### src/rtl/addsub_pkg.sv
// Shared encodings and flag bundle for the pipelined add/subtract unit.
package addsub_pkg;

  typedef enum logic [1:0] {
    OP_ADD = 2'b00,
    OP_SUB = 2'b01,
    OP_ADC = 2'b10,
    OP_SBB = 2'b11
  } op_e;

  typedef struct packed {
    logic cout;
    logic ovf;
    logic zero;
    logic neg;
  } flags_t;

endpackage

### src/rtl/addsub_seg.sv
// Combinational SEG_W-bit ripple adder slice with carry in/out.
module addsub_seg #(
  parameter int SEG_W = 4
) (
  input  logic [SEG_W-1:0] a_i,
  input  logic [SEG_W-1:0] b_i,
  input  logic             c_i,
  output logic [SEG_W-1:0] sum_o,
  output logic             c_o
);

  logic [SEG_W:0] carry;

  always_comb begin
    carry    = '0;
    sum_o    = '0;
    carry[0] = c_i;
    for (int unsigned i = 0; i < SEG_W; i++) begin
      sum_o[i]   = a_i[i] ^ b_i[i] ^ carry[i];
      carry[i+1] = (a_i[i] & b_i[i]) | (carry[i] & (a_i[i] ^ b_i[i]));
    end
  end

  assign c_o = carry[SEG_W];

endmodule

### src/rtl/addsub_pipe.sv
// Pipelined add/subtract unit: one register stage per SEG_W-bit carry segment,
// valid/ready stream handshake, flags registered alongside the result.
module addsub_pipe
  import addsub_pkg::*;
#(
  parameter int WIDTH = 8,
  parameter int SEG_W = 4
) (
  input  logic             clk,
  input  logic             rst,
  input  logic             in_valid,
  output logic             in_ready,
  input  logic [WIDTH-1:0] a,
  input  logic [WIDTH-1:0] b,
  input  logic [1:0]       op,
  input  logic             cin,
  output logic             out_valid,
  input  logic             out_ready,
  output logic [WIDTH-1:0] s,
  output logic             cout,
  output logic             ovf,
  output logic             zero,
  output logic             neg
);

  localparam int unsigned STAGES = WIDTH / SEG_W;
  localparam int unsigned LAST   = STAGES - 1;

  if ((WIDTH % SEG_W) != 0 || WIDTH < SEG_W) begin : g_width_check
    $error("addsub_pipe: WIDTH must be a non-zero multiple of SEG_W");
  end

  op_e              op_sel;
  logic [WIDTH-1:0] b_eff;
  logic             c0;
  logic             adv;

  // stg_* are the inputs seen by stage k; *_q are the registers after stage k
  logic [WIDTH-1:0] stg_a   [STAGES];
  logic [WIDTH-1:0] stg_b   [STAGES];
  logic [WIDTH-1:0] stg_s   [STAGES];
  logic [WIDTH-1:0] stg_res [STAGES];
  logic             stg_c   [STAGES];
  logic             stg_v   [STAGES];
  logic [SEG_W-1:0] seg_sum [STAGES];
  logic             seg_co  [STAGES];

  logic [WIDTH-1:0] a_q [STAGES];
  logic [WIDTH-1:0] b_q [STAGES];
  logic [WIDTH-1:0] s_q [STAGES];
  logic             c_q [STAGES];
  logic             v_q [STAGES];

  flags_t flags_d, flags_q;

  always_comb begin
    op_sel = op_e'(op);
    b_eff  = b;
    c0     = 1'b0;
    case (op_sel)
      OP_ADD:  begin b_eff = b;  c0 = 1'b0; end
      OP_SUB:  begin b_eff = ~b; c0 = 1'b1; end
      OP_ADC:  begin b_eff = b;  c0 = cin;  end
      OP_SBB:  begin b_eff = ~b; c0 = ~cin; end
      default: ;
    endcase
  end

  always_comb begin
    stg_a[0] = a;
    stg_b[0] = b_eff;
    stg_s[0] = '0;
    stg_c[0] = c0;
    stg_v[0] = in_valid;
    for (int unsigned k = 1; k < STAGES; k++) begin
      stg_a[k] = a_q[k-1];
      stg_b[k] = b_q[k-1];
      stg_s[k] = s_q[k-1];
      stg_c[k] = c_q[k-1];
      stg_v[k] = v_q[k-1];
    end
  end

  for (genvar k = 0; k < STAGES; k++) begin : g_seg
    addsub_seg #(.SEG_W(SEG_W)) u_seg (
      .a_i   (stg_a[k][k*SEG_W +: SEG_W]),
      .b_i   (stg_b[k][k*SEG_W +: SEG_W]),
      .c_i   (stg_c[k]),
      .sum_o (seg_sum[k]),
      .c_o   (seg_co[k])
    );
  end

  // Merge each segment's sum into the low bits already resolved upstream
  always_comb begin
    for (int unsigned k = 0; k < STAGES; k++) begin
      stg_res[k]                  = stg_s[k];
      stg_res[k][k*SEG_W +: SEG_W] = seg_sum[k];
    end
  end

  always_comb begin
    flags_d.cout = seg_co[LAST];
    flags_d.ovf  = (stg_a[LAST][WIDTH-1] == stg_b[LAST][WIDTH-1]) &
                   (stg_res[LAST][WIDTH-1] != stg_a[LAST][WIDTH-1]);
    flags_d.zero = (stg_res[LAST] == '0);
    flags_d.neg  = stg_res[LAST][WIDTH-1];
  end

  assign adv = ~v_q[LAST] | out_ready;

  // Data registers load only on valid beats so bubbles leave s/flags untouched
  always_ff @(posedge clk) begin
    if (rst) begin
      for (int unsigned k = 0; k < STAGES; k++) begin
        v_q[k] <= 1'b0;
        a_q[k] <= '0;
        b_q[k] <= '0;
        s_q[k] <= '0;
        c_q[k] <= 1'b0;
      end
      flags_q <= '0;
    end else if (adv) begin
      for (int unsigned k = 0; k < STAGES; k++) begin
        v_q[k] <= stg_v[k];
        if (stg_v[k]) begin
          a_q[k] <= stg_a[k];
          b_q[k] <= stg_b[k];
          s_q[k] <= stg_res[k];
          c_q[k] <= seg_co[k];
        end
      end
      if (stg_v[LAST]) flags_q <= flags_d;
    end
  end

  assign in_ready  = adv;
  assign out_valid = v_q[LAST];
  assign s         = s_q[LAST];
  assign cout      = flags_q.cout;
  assign ovf       = flags_q.ovf;
  assign zero      = flags_q.zero;
  assign neg       = flags_q.neg;

endmodule

### config.mk
export PLATFORM = ihp-sg13g2
export DESIGN_NAME = addsub_pipe
export DESIGN_NICKNAME = d
export VERILOG_FILES = /design/src/rtl/addsub_pkg.sv /design/src/rtl/addsub_seg.sv /design/src/rtl/addsub_pipe.sv
export SDC_FILE = /design/constraint.sdc
export NUM_CORES = 1
export LEC_CHECK = 0
export BUFFER_PORTS_ARGS = -buffer_cell sg13g2_buf_2
export CAP_MARGIN = 30
export CORE_UTILIZATION = 55
export DETAILED_ROUTE_END_ITERATION = 6
export PLACE_DENSITY_LB_ADDON = 0.12
export SETUP_SLACK_MARGIN = 0.02
export SLEW_MARGIN = 20
export SYNTH_ARGS = -nofsm -noshare
export SYNTH_HDL_FRONTEND = slang
export SYNTH_SLANG_ARGS = --single-unit
### constraint.sdc
create_clock -name clk -period 3.9 [get_ports clk]
set_clock_uncertainty 0.2 [all_clocks]
set_input_delay 0.78 -clock clk [delete_from_list [all_inputs] [get_ports clk]]
set_output_delay 0.78 -clock clk [all_outputs]
set_load 0.01 [all_outputs]
Yosys cells after proc, flatten, opt, wreduce, memory -nomap -nowiden
Memories as Yosys holds them, arrays and structs flattened.
Cells that the tools add are included.
{ "op_classes": {"n_addsub": 0, "mul": 0, "div": 0, "order_cmp": 0, "n_eq_ne": 5, "shifts": 0, "n_mux": 25, "bitwise": 55, "reduce_logical": 5} }
{ "ops": {"columns": ["op", "n"], "rows": [
  ["$mux 8", 6],
  ["$or 1x1->1", 19],
  ["$and 1x1->1", 17],
  ["$mux 1", 17],
  ["$pmux 8 s2", 1],
  ["$xor 1x1->1", 16],
  ["$logic_not 8->1", 1],
  ["$not 8->8", 1],
  ["$eq 2x2->1 const B", 2],
  ["$pmux 1 s4", 1],
  ["$reduce_or 2->1", 2],
  ["$eq 2x1->1 const B", 1],
  ["$logic_not 2->1", 1],
  ["$not 1->1", 2],
  ["$reduce_and 2->1", 1],
  ["$eq 1x1->1", 1],
  ["$ne 1x1->1", 1]
]} }
{ "word_totals": {"ff_bits": 4, "latchBits": 0, "ram_bits": 52, "romBits": 0, "input_bits": 23, "output_inout_bits": 14, "elab_cells": 99, "mem_count": 5} }
{ "memory_table": {"columns": ["name", "words", "word_bits", "rd", "rd_ports_with_merged_regs", "write_ports", "line_no", "rtl"], "rows": [
  ["a_q", 2, 8, 1, 0, 2, "addsub_pipe.sv:48", "logic [WIDTH-1:0] a_q [STAGES];"],
  ["b_q", 2, 8, 1, 0, 2, "addsub_pipe.sv:49", "logic [WIDTH-1:0] b_q [STAGES];"],
  ["s_q", 2, 8, 2, 0, 2, "addsub_pipe.sv:50", "logic [WIDTH-1:0] s_q [STAGES];"],
  ["c_q", 2, 1, 1, 0, 2, "addsub_pipe.sv:51", "logic c_q [STAGES];"],
  ["v_q", 2, 1, 2, 0, 2, "addsub_pipe.sv:52", "logic v_q [STAGES];"]
]} }

Logic depth before layout (Yosys ltp)
Gate-level depths: netlist (run 1).
{ "logic_depth": {"word_depth": 13, "ltp_mapped": 7, "ltp_nobuf": 6} }

Modules after synthesis
A second synthesis (run 1) with hierarchy kept.
{ "hier_totals": {"cells_unflattened": 170, "area_unflattened_um2": 2742.9} }
{ "by_module_without_submodules": {"columns": ["module", "instances", "cells_each", "area_each_um2", "seq_area_each_um2"], "rows": [
  ["addsub_pipe", 1, 126, 2264.0, 1322.7],
  ["addsub_seg", 2, 22, 239.5, 0.0]
]} }

Worst setup path after synthesis (run 1)
Ideal clock, no wire load.
{ "synth_timing": {"path_kind": "input to output", "from": "input port out_ready", "to": "output port in_ready", "arrival_ns": 0.946, "t_required_ns": 2.920, "setup_slack_ns": 1.974, "stages": 1, "path_buffers": 0, "path_cell_list": "nand2b_1"} }
{ "synth_via": {"elab_chain_len": 1} }
{ "synth_lines": {"columns": ["item", "line_no", "rtl"], "rows": [
  ["start, declared", "addsub_pipe.sv:18", "input logic out_ready,"],
  ["$or 1x1->1", "addsub_pipe.sv:110", "assign adv = ~v_q[LAST] | out_ready;"],
  ["end, declared", "addsub_pipe.sv:12", "output logic in_ready,"]
]} }
No other way between the ends.

Worst setup path after layout (run 1)
Ends and elaborated chain as after synthesis.

==> results by group, run 1 <==
Clock network
  • Post-cts hold buffer count: 0
  • CTS H-tree depth: 2
  • Clock latency at the later pin of the worst-skew pair: 0.19 ns
  • Root buf cell: buf_4
  • Sink Count: 27
  • Post-cts gate resize count: 0
  • Max Buffers Root-to-Sink: 2
  • Clock Pin Slew Worst Setup and Hold Paths: 0.05 ns
  • CTS buffer count: 5
  • CTS tree: done
  • Post-CTS setup buffers: 0

Drt
  • Metal3 WL: 1.98 mm
  • Metal2 wire length: 2.61 mm
  • First-pass DRT Iterations: 4
  • Vias per cell: 5.19
  • ANT nets after route: 0
  • Remaining DRCs: 0
  • Total Wirelength: 4.64 mm
  • Detailed-route wire length per cell: 20.0 um
  • Initial DRC Count: 56
  • Via count: 1204
  • Routed wl Metal4: 42 um

Critical path
  • Most used cell, CP: buf_2
  • Critical path buffer and inverter count: 2
  • Critical path depth in cells: 3
  • Worst path cell trace: buf_2 > nand2b_1 > buf_2
  • Worst reg2reg path startpoint: b_q[0][4]
  • Register-to-Register Path Depth: 6
  • R2r setup slk: 2.52 ns
  • Slowest-stage cell, CP: nand2b_1
  • Crit-path leading delay family: buffers and inverters
  • Kind of start point of the critical path: primary input
  • CP max FO: 7
  • WP data required: 2.92 ns
  • Critical Path Sink Type: output pin
  • WS Path Type: in2out
  • Arrival @ worst endpoint: 1.17 ns
  • Reg2reg end: neg
  • Peak per-stage delay on the critical path: ~0.19 ns

Synthesis
  • Synthesized area per cell: 15.7 sq um
  • Sequential share of the synthesized area: 48.4%
  • Post-synthesis cell count: approximately 170
  • Post-synthesis simple-gate area fraction: 16.6%
  • Yosys warning total: 1
  • Synthesized cell area: 2730 sq um
  • #FFs+latches synth: 27
  • Post-synthesis mux area share: 1.99%
  • Main combinational cell family by area after synthesis: simple AND/OR/NAND/NOR gates
  • Synth cell types: 25
  • Post-synthesis xor/xnor area fraction: between 10% and 20%
  • Compound-gate portion of the synthesized area: 15.4%

Floorplanning
  • Initial Utilization: 57.3%
  • Die height: 106 um
  • Die X: between 100 and 150 um
  • Tapcells: 0
  • I/O Pins: 37
  • # rows: 18
  • Total die area: 11100 sq um
  • Core Footprint: 4770 sq um

Cells and area
  • Filler Cell Count: approximately 240
  • Fin cells: 232
  • Nets: 256
  • Layout area overhead: 18.4%
  • Multi-input logic area: 1230 sq um
  • Fraction of layout cells with a size suffix above 1: 19.0%
  • Seq. cell area: approximately 1300 sq um
  • N_diodes: 0

Power and ir drop
  • Pint: 0.477 mW
  • Clock share of power: 18.0%
  • PD cells: between 150 and 200 nW/um^2
  • Seq pwr share: a little over two thirds
  • Combinational share of power: 12.6%
  • NetSw: between 0.1 and 0.15 mW
  • Pwr Total: 0.583 mW
  • Max VDD drop: between 1000 and 1500 uV
  • Net Sw Frac: 18.1%
  • Pleak: 111 nW

Global route
  • Largest net degree at the start of global routing: 9
  • First-pass GRT wire length: 7.63 mm
  • Antenna violations before repair: 0
  • Number of global-route vias before repair: 1304
  • Global route overflow: 0
  • Total GRT Usage: 6.13%

Place
  • Dpl ws: 1.77 ns
  • GPL Wtd Cong: 0.489
  • Port Buffers: 36
  • Hpwl dp: 3.86 mm
  • Placed insts: approximately 230

STA
  • Max-fanout violation count: 0
  • Setup_tns: 0 ns
  • Slew margin rel.: 89.4%
  • RSZ-0062 raised after global routing: no
  • Fin crit period: 2.15 ns
  • Endpoints failing setup: 0
  • Final worst slack: approximately 1.8 ns
  • Fin. max-slew vios: 0
  • Achievable frequency: 0.466 GHz
  • Final worst path period share: 55.1%
  • Hold Vio Cnt, Final: 0
  • Worst Tran Pin Value: 0.266 ns

Hold path
  • WHS Path Cells: 2
  • HP Class: reg2reg
  • Min-Delay Endpoint: s_q[0][15]
  • Hold Path Origin: s_q[0][15]

Flow run
  • Maxcap violations: 0

Status
  • Status: completed
==> cells in the mapped netlist <==
library cell	number	area share, %
or2_1	4	1.3
nor2_1	5	1.3
mux2_1	3	2.0
and2_1	4	1.3
xor2_1	5	2.7
nand4_1	1	0.40
dfrbpq_1	27	48
nand3_1	1	0.33
nor4_1	1	0.40
nor3_2	1	0.60
nor3_1	2	0.66
nand2b_1	5	1.7
buf_1	12	3.2
or2_2	1	0.40
inv_1	11	2.2
a21oi_1	7	2.3
o21ai_1	23	7.6
nand2_1	27	7.2
a22oi_1	11	4.4
a21oi_2	1	0.53
buf_8	1	0.86
xnor2_1	16	8.5
nor2b_1	3	1.0
tiehi	1	0.27
a221oi_1	1	0.53
==> area by class of cell <==
class                   instances  area share [%]
flip-flops and latches         27            40.8
clock inverters                 1           0.168
clock buffers                   5            2.24
repair buffers                 39            10.8
multi-input cells             122            38.1
tie cells                      27            6.05
inverters                      11            1.85
==> layout by cell type (no fill, tap or decap), drive strengths merged <==
master,count
buf,44
nand2,27
dfrbpq,27
tiehi,27
o21ai,23
xnor2,16
inv,12
a22oi,11
a21oi,8
nand2b,5
nor2,5
xor2,5
or2,5
and2,4
mux2,3
nor2b,3
nor3,3
nand3,1
nor4,1
nand4,1
a221oi,1
==> through the flow <==
step	cell area, sq um	utilization (%)	hold WS (ns)
2_1_floorplan	2920	-	0.0604
3_3_place_gp	3160	66.3	0.0703
3_5_place_dp	3160	66.3	0.0759
4_1_cts	3240	67.9	0.0893
5_1_grt	3240	67.9	0.107
6_report	3240	67.9	0.0882
==> worst min-delay path, stage by stage, from the launching register on <==
cell and delay [ns]:
dfrbpq_1 0.18, nand2_1 0.04, o21ai_1 0.04
==> kinds of logic (layout without fill, tap and decap cells) <==
kind of cell | Yosys count | count (layout)
compound gates | 43 | 43
xor+xnor | 21 | 21
buf+inv | 24 | 56
flops | 27 | 27
mux | 3 | 3
other cells | 1 | 27
simple gates | 55 | 55
==> registers in the layout (all words and copies together) (netlist names) <==
name / count
zero: 1
b_q: 4
neg: 1
ovf: 1
s_q: 12
v_q: 2
cout: 1
a_q: 4
c_q: 1
==> layer usage <==
layer	global-route usage, %	vias up	share of wire, %
Metal1	-	682	-
Metal3	9.05	12	43
Metal4	0	0	0.91
Metal5	0	-	0
Metal2	16.4	510	56
==> worst max-delay path by stage <==
stage | from | to
after floorplan | out_ready | in_ready
after global placement | out_ready | in_ready
after detailed placement | out_ready | in_ready
after CTS | out_ready | in_ready
after global routing | out_ready | in_ready
final | out_ready | in_ready
==> power by group through the flow <==
stage	clock network (mW)	registers [mW]	logic, mW
after floorplan	0	0.408	0.0523
after global placement	0	0.409	0.0696
after detailed placement	0	0.410	0.0732
after CTS	0.108	0.404	0.0734
after global routing	0.120	0.405	0.0827
final	0.105	0.404	0.0737
Power figures use the tool's default switching activity.
==> inputs of run 2 (changes only) <==
Settings changed: ABC_AREA set to 1, CORE_UTILIZATION 55 to 54.
Clock period 3.9 ns to 2 ns, I/O delays scaled along.
==> run 2 against run 1 <==
Against the previous run: cell count grew 9.1%; combinational power grew 110%; synthesized cell count grew 9.2%; critical path depth grew 7; hold slack gained 0.0058 ns; clock power grew 88%; sequential share of layout area shrank 0.63 points; largest cell class unchanged; highest routed layer unchanged.
==> results by group, run 2 <==
Critical path
  • Slowest-stage cell, CP: nor2_2
  • Register-to-Register Path Depth: 9 (+3)
  • Peak per-stage delay on the critical path: 0.16 ns (-0.03 ns)
  • R2r setup slk: 0.57 ns (-1.95 ns)
  • Kind of start point of the critical path: primary input
  • Most used cell, CP: inv_1
  • Critical path buffer and inverter count: 4 (+2)
  • Arrival @ worst endpoint: 1.32 ns (+0.15 ns)
  • CP max FO: 7 (unchanged)
  • WS Path Type: in2reg
  • Worst reg2reg path startpoint: v_q[0][1]
  • Critical Path Sink Type: register
  • Worst path cell trace: buf_2 > nor2b_1 > inv_1 > nand2_1 > nor2_2 > inv_1 > nand2_2 > buf_1 > nand3_1 > o21ai_1
  • Crit-path leading delay family: simple AND/OR/NAND/NOR gates
  • Reg2reg end: a_q[0][5]
  • WP data required: 1.86 ns (-1.06 ns)

Floorplanning
  • I/O Pins: 37 (unchanged)
  • Die height: 107 um (+1.1%)
  • # rows: 18 (unchanged)
  • Total die area: 11400 sq um (+2.2%)
  • Initial Utilization: 57.4% (about the same)
  • Core Footprint: 4830 sq um (+1.4%)
  • Tapcells: 0 (unchanged)
  • Die X: 107 um (+1.1%)

Synthesis
  • Ys flop type: dfrbpq_1
  • Leading post-synthesis cells by cell area: dfrbpq_1 (48%), nand2_1 (9.7%), o21ai_1 (7.8%)
  • #FFs+latches synth: 27 (unchanged)
  • Most common cell in the synthesized netlist: nand2_1
  • Synth top cells by count: nand2_1 (37), dfrbpq_1 (27), inv_1 (27)
  • Yosys warning total: 1 (unchanged)
  • Post-synthesis cell count: 190 (+9.2%)
  • Sequential share of the synthesized area: 47.7% (-0.70 points)
  • Synthesized cell area: 2770 sq um (+1.5%)
  • Synth area leader: dfrbpq_1
  • Synth cell types: 22 (-12%)
  • Yosys top cell area share: 47.7% (-0.70 points)
  • Synthesized area per cell: 14.6 sq um (-7.1%)

Place
  • Dpl ws: 0.351 ns (-1.42 ns)
  • Port Buffers: 36 (unchanged)
  • GPL Wtd Cong: 0.529 (+8.3%)
  • Hpwl dp: 3.60 mm (-6.8%)

STA
  • RSZ-0062 raised after global routing: no
  • Worst Tran Pin Value: 0.198 ns (-0.0674 ns)
  • Setup_tns: 0 ns (unchanged)
  • Max-fanout violation count: 0 (unchanged)
  • Endpoints failing setup: 0 (unchanged)
  • Achievable frequency: 0.683 GHz
  • Slew margin rel.: 92.1% (+2.7 points)
  • Hold Vio Cnt, Final: 0 (unchanged)
  • Fin crit period: 1.46 ns
  • Final worst slack: 0.536 ns (-1.22 ns)
  • Final worst path period share: about 73%
  • Fin. max-slew vios: 0 (unchanged)

Global route
  • Number of global-route vias before repair: 1268 (-2.8%)
  • First-pass GRT wire length: 6.81 mm (-11%)
  • Largest net degree at the start of global routing: 9 (unchanged)
  • Global route overflow: 0 (unchanged)
  • Total GRT Usage: 5.44% (-0.69 points)
  • Antenna violations before repair: 0 (unchanged)

Clock network
  • CTS H-tree depth: 2 (unchanged)
  • Max Buffers Root-to-Sink: 2 (unchanged)
  • Root buf cell: buf_4
  • Post-cts gate resize count: 0 (unchanged)
  • Clock latency at the later pin of the worst-skew pair: 0.19 ns (about the same)
  • CTS tree: done
  • Clock Pin Slew Worst Setup and Hold Paths: 0.05 ns (about the same)
  • Post-cts hold buffer count: 0 (unchanged)
  • Post-CTS setup buffers: 0 (unchanged)
  • CTS buffer count: 5 (unchanged)
  • Sink Count: 27 (unchanged)

Status
  • Status: completed

Cells and area
  • Layout area overhead: 18.6%
  • Final core area utilization: 68.1% (+0.13 points)
  • Biggest register: s_q
  • Commonest non-fill, non-tap cells in the layout: nand2_1 (37), buf_2 (36), inv_1 (28)
  • Filler Cell Count: 267 (+9.9%)
  • Nets: 277 (+8.2%)
  • Most common cell after layout, fill and taps aside: nand2_1
  • N_diodes: 0 (unchanged)
  • Fraction of layout cells with a size suffix above 1: 21.7% (+2.8 points)
  • Max reg flops: 12 (unchanged)
  • Biggest regs: s_q: 12 flops, a_q: 4 flops, b_q: 4 flops

Drt
  • Total Wirelength: 4.20 mm (-9.4%)
  • First-pass DRT Iterations: 4 (unchanged)
  • Remaining DRCs: 0 (unchanged)
  • Detailed-route wire length per cell: 16.6 um (-17%)
  • Initial DRC Count: 54 (-3.6%)
  • Vias per cell: 4.66 (-10%)
  • ANT nets after route: 0 (unchanged)
  • Via count: 1178 (-2.2%)

Power and ir drop
  • Max VDD drop: 4230 uV (+250%)
  • Pleak: 106 nW (-4.6%)
  • PD cells: 347 nW/um^2 (+93%)

Flow run
  • Maxcap violations: 0 (unchanged)

Hold path
  • Min-Delay Endpoint: neg
  • WHS Path Cells: 2 (unchanged)
  • Hold Path Origin: neg
  • HP Class: reg2reg
-- run 2: cell count changes after synthesis, sizes merged, moves of 4 or more --
cell   before  now
nand2      27   45
nand3       1   19
inv        11   28
xnor2      16    3
a22oi      11    0
xor2        5   14
a21oi       8    3
or2         5    0
and2        4    0
-- run 2: metrics by stage --
stage	power, mW	hold slack (ns)	instance area [sq um]	cells
after global placement	0.952	0.0818	3210	247
final	1.14	0.0940	3290	253
after CTS	1.15	0.0969	3290	253
after global routing	1.19	0.109	3290	253
after floorplan	0.912	0.0658	2960	216
after detailed placement	0.955	0.0824	3210	247
-- run 2: kinds of logic (layout without fill, tap and decap cells) --
group	Yosys count	count (layout)	share of synthesized area [%]
compound gates	28	28	9.48
xor+xnor	17	17	8.89
buf+inv	39	76	9.94
flops	27	27	47.7
other cells	1	27	0.262
simple gates	78	78	23.7
-- run 2: metal layers --
layer   wire, um  track usage, %
Metal4        43               0
Metal3      1950            8.93
Metal5         0               0
Metal2      2210            13.3
-- run 2: worst reg2reg max path: stages, from the launching register on --
cell and delay [ns]:
dfrbpq_1 0.18, nor2b_1 0.09, inv_1 0.05, nand2_1 0.08
nor2_2 0.16, inv_1 0.13, nand2_2 0.08, buf_1 0.16
nand3_1 0.11, o21ai_1 0.06
-- run 2: worst max-delay path by stage --
stage,start,endpoint,slack [ns],cells after the start
floorplan,op[0],c_q[0],0.58,10
global placement,out_ready,s_q[0][11],0.40,10
detailed placement,out_ready,a_q[0][5],0.35,10
CTS,out_ready,a_q[0][5],0.55,10
global route,out_ready,a_q[0][5],0.42,10
finish,out_ready,a_q[0][5],0.54,10
-- run 2: area by class of cell --
type | count | area (sq um) | share of cell area, %
sequential | 27 | 1320 | 40.2
clock inverter | 1 | 5.44 | 0.165
timing repair buffer | 42 | 370 | 11.3
clock buffer | 5 | 72.6 | 2.21
tie | 27 | 196 | 5.96
inverter | 28 | 154 | 4.69
multi-input combinational | 123 | 1170 | 35.5
-- run 2: report_power, final --
part	internal (mW)	total [mW]	switching [mW]
clock	0.0938	0.197	0.103
combinational	0.0649	0.153	0.0880
sequential	0.778	0.792	0.0142
==> inputs of run 3 (changes only) <==
Clock period 2 ns to 1.4 ns, I/O delays scaled along.
==> run 3 against run 2 <==
Against the previous run: clock power up 44%; core utilization up 1.1 points; power up 44%; combinational power up 47%; non-clock buffer count up 6; routed wire length up 4.0%; cell count up 2.4%; register-to-register slack worse by 0.45 ns; die area unchanged; sequential share of layout area down 0.61 points; via count up 4.4%; critical path type is now reg2reg; critical endpoint is now zero; largest cell class unchanged.
==> results by group, run 3 (synthesized netlist as in run 2, its figures left out) <==
Status
  • Status: completed

Cells and area
  • Biggest regs: s_q: 12 flops, a_q: 4 flops, b_q: 4 flops
  • Fraction of layout cells with a size suffix above 1: 21.6% (-0.12 points)
  • Nets: 283 (+2.2%)
  • Final core area utilization: 69.1% (+1.1 points)
  • Finished Cell Area: 3340 sq um (+1.5%)
  • Most common cell after layout, fill and taps aside: nand2_1
  • Max reg flops: 12 (unchanged)
  • N_diodes: 0 (unchanged)
  • Commonest non-fill, non-tap cells in the layout: nand2_1 (37), buf_2 (36), inv_1 (28)
  • Layout area overhead: 20.4%
  • Biggest register: s_q

Floorplanning
  • I/O Pins: 37 (unchanged)
  • Total die area: 11400 sq um (unchanged)
  • # rows: 18 (unchanged)
  • Initial Utilization: 57.4% (unchanged)
  • Die height: 107 um (unchanged)
  • Tapcells: 0 (unchanged)
  • Die X: 107 um (unchanged)
  • Core Footprint: 4830 sq um (unchanged)

Power and ir drop
  • Clock share of power: 17.3% (about the same)
  • PD cells: 492 nW/um^2 (+42%)
  • Pleak: 105 nW (-1.4%)
  • Max VDD drop: 2610 uV (-38%)
  • Pint: 1.34 mW (+43%)
  • Net Sw Frac: 18.2% (+0.28 points)
  • Pwr Total: 1.64 mW (+44%)
  • Combinational share of power: 13.7% (+0.3 points)
  • NetSw: 0.300 mW (+46%)
  • Seq pwr share: 69.0% (-0.4 points)

Drt
  • Detailed-route wire length per cell: 16.9 um (+1.5%)
  • Metal3 WL: 1.99 mm (+2.2%)
  • Routed wl Metal4: 70 um (+63%)
  • First-pass DRT Iterations: 4 (unchanged)
  • Via count: 1230 (+4.4%)
  • Remaining DRCs: 0 (unchanged)
  • Initial DRC Count: 84 (+56%)
  • ANT nets after route: 0 (unchanged)
  • Total Wirelength: 4.37 mm (+4.0%)
  • Vias per cell: 4.75 (+2.0%)
  • Metal2 wire length: 2.30 mm (+4.3%)

Clock network
  • Clock latency at the later pin of the worst-skew pair: 0.19 ns (about the same)
  • Clock Pin Slew Worst Setup and Hold Paths: 0.05 ns (about the same)
  • Sink Count: 27 (unchanged)
  • Max Buffers Root-to-Sink: 2 (unchanged)
  • Root buf cell: buf_4
  • CTS tree: done
  • CTS H-tree depth: 2 (unchanged)
  • CTS buffer count: 5 (unchanged)

Critical path
  • WS Path Type: reg2reg
  • Critical Path Sink Type: register
  • CP max FO: 3 (-4)
  • Arrival @ worst endpoint: 1.16 ns (-0.16 ns)
  • WP data required: 1.28 ns (-0.58 ns)
  • Kind of start point of the critical path: register

STA
  • Final worst slack: 0.122 ns (-0.414 ns)
  • Setup_tns: 0 ns (unchanged)
  • Max-fanout violation count: 0 (unchanged)
  • Achievable frequency: 0.783 GHz
  • Fin crit period: 1.28 ns
  • Endpoints failing setup: 0 (unchanged)
  • Hold Vio Cnt, Final: 0 (unchanged)
  • RSZ-0062 raised after global routing: no
  • Fin. max-slew vios: 0 (unchanged)
  • Worst Tran Pin Value: 0.161 ns (-0.0376 ns)
  • Slew margin rel.: 93.6% (+1.5 points)
  • Final worst path period share: between 90% and 100%

Global route
  • Total GRT Usage: 5.94% (+0.50 points)
  • Largest net degree at the start of global routing: 9 (unchanged)
  • Global route overflow: 0 (unchanged)
  • Number of global-route vias before repair: 1306 (+3.0%)
  • Metal2 GRT Util: 14.8% (+1.4 points)
  • Grt Metal4 use: 0% (unchanged)
  • GR Util Metal3: 9.59% (+0.66 points)
  • First-pass GRT wire length: 7.35 mm (+7.9%)
  • Antenna violations before repair: 0 (unchanged)
  • Most used routing layer: Metal2

Place
  • Hpwl dp: 3.66 mm (+1.8%)
  • Dpl cell area: 3260 sq um (+1.4%)
  • GPL Wtd Cong: 0.528 (-0.19%)
  • Port Buffers: 36 (unchanged)
  • Dpl ws: -0.0603 ns (-0.411 ns)

Flow run
  • Maxcap violations: 0 (unchanged)

Hold path
  • HP Class: in2reg
run 3: cell types whose count changed in the layout (fill, tap and decap cells not counted), sizes merged:
cell and change:
buf +6
run 3: worst paths after layout:
path / startpoint / endpoint / slack, ns / cells after the start
setup / recovery: a_q[0][4] / zero / 0.12 / 11
hold / removal: a[4] / a_q[0][4] / 0.05 / 3
setup reg to reg: a_q[0][4] / zero / 0.12 / 11
hold reg to reg: s_q[0][12] / s_q[0][12] / 0.09 / 2
run 3: area by class of cell:
cell class | count | area (sq um)
Fill cell | 264 | 1490
Sequential cell | 27 | 1320
Multi-Input combinational cell | 123 | 1170
Timing Repair Buffer | 48 | 421
Tie cell | 27 | 196
Inverter | 28 | 154
Clock buffer | 5 | 72.6
Clock inverter | 1 | 5.44
run 3: power by group through the flow:
stage | registers [mW] | logic, mW | clock network (mW)
after floorplan | 1.14 | 0.161 | 0
after global placement | 1.14 | 0.216 | 0
after detailed placement | 1.15 | 0.222 | 0
after CTS | 1.13 | 0.223 | 0.296
after global routing | 1.14 | 0.256 | 0.323
final | 1.13 | 0.225 | 0.284
run 3: metrics by stage:
step                std cells  hold WS (ns)
floorplan                 216        0.0658
finish                    259        0.0466
detailed placement        252        0.0847
global placement          252        0.0819
global route              259        0.0442
CTS                       258        0.0410
run 3: layer usage:
layer   vias up  share of wire [%]
Metal1      726                  -
Metal2      492                 53
Metal3       12                 46
Metal4        0                1.6
Metal5        -                  0
run 3: timing repair:
item	CTS	global route
setup buffers	0	1
resized for setup	0	0
hold buffers	0	0
setup endpoints to repair	0	1
run 3: critical path: stages (launching register included):
cell and delay (ns):
dfrbpq_1 0.20, xor2_1 0.14, nand2_1 0.07, o21ai_1 0.07, nand2_1 0.07, o21ai_1 0.08, nand2_2 0.09, nand2_1 0.07
nand2b_2 0.06, nand2_1 0.04, nand2_1 0.05, nand2_1 0.03
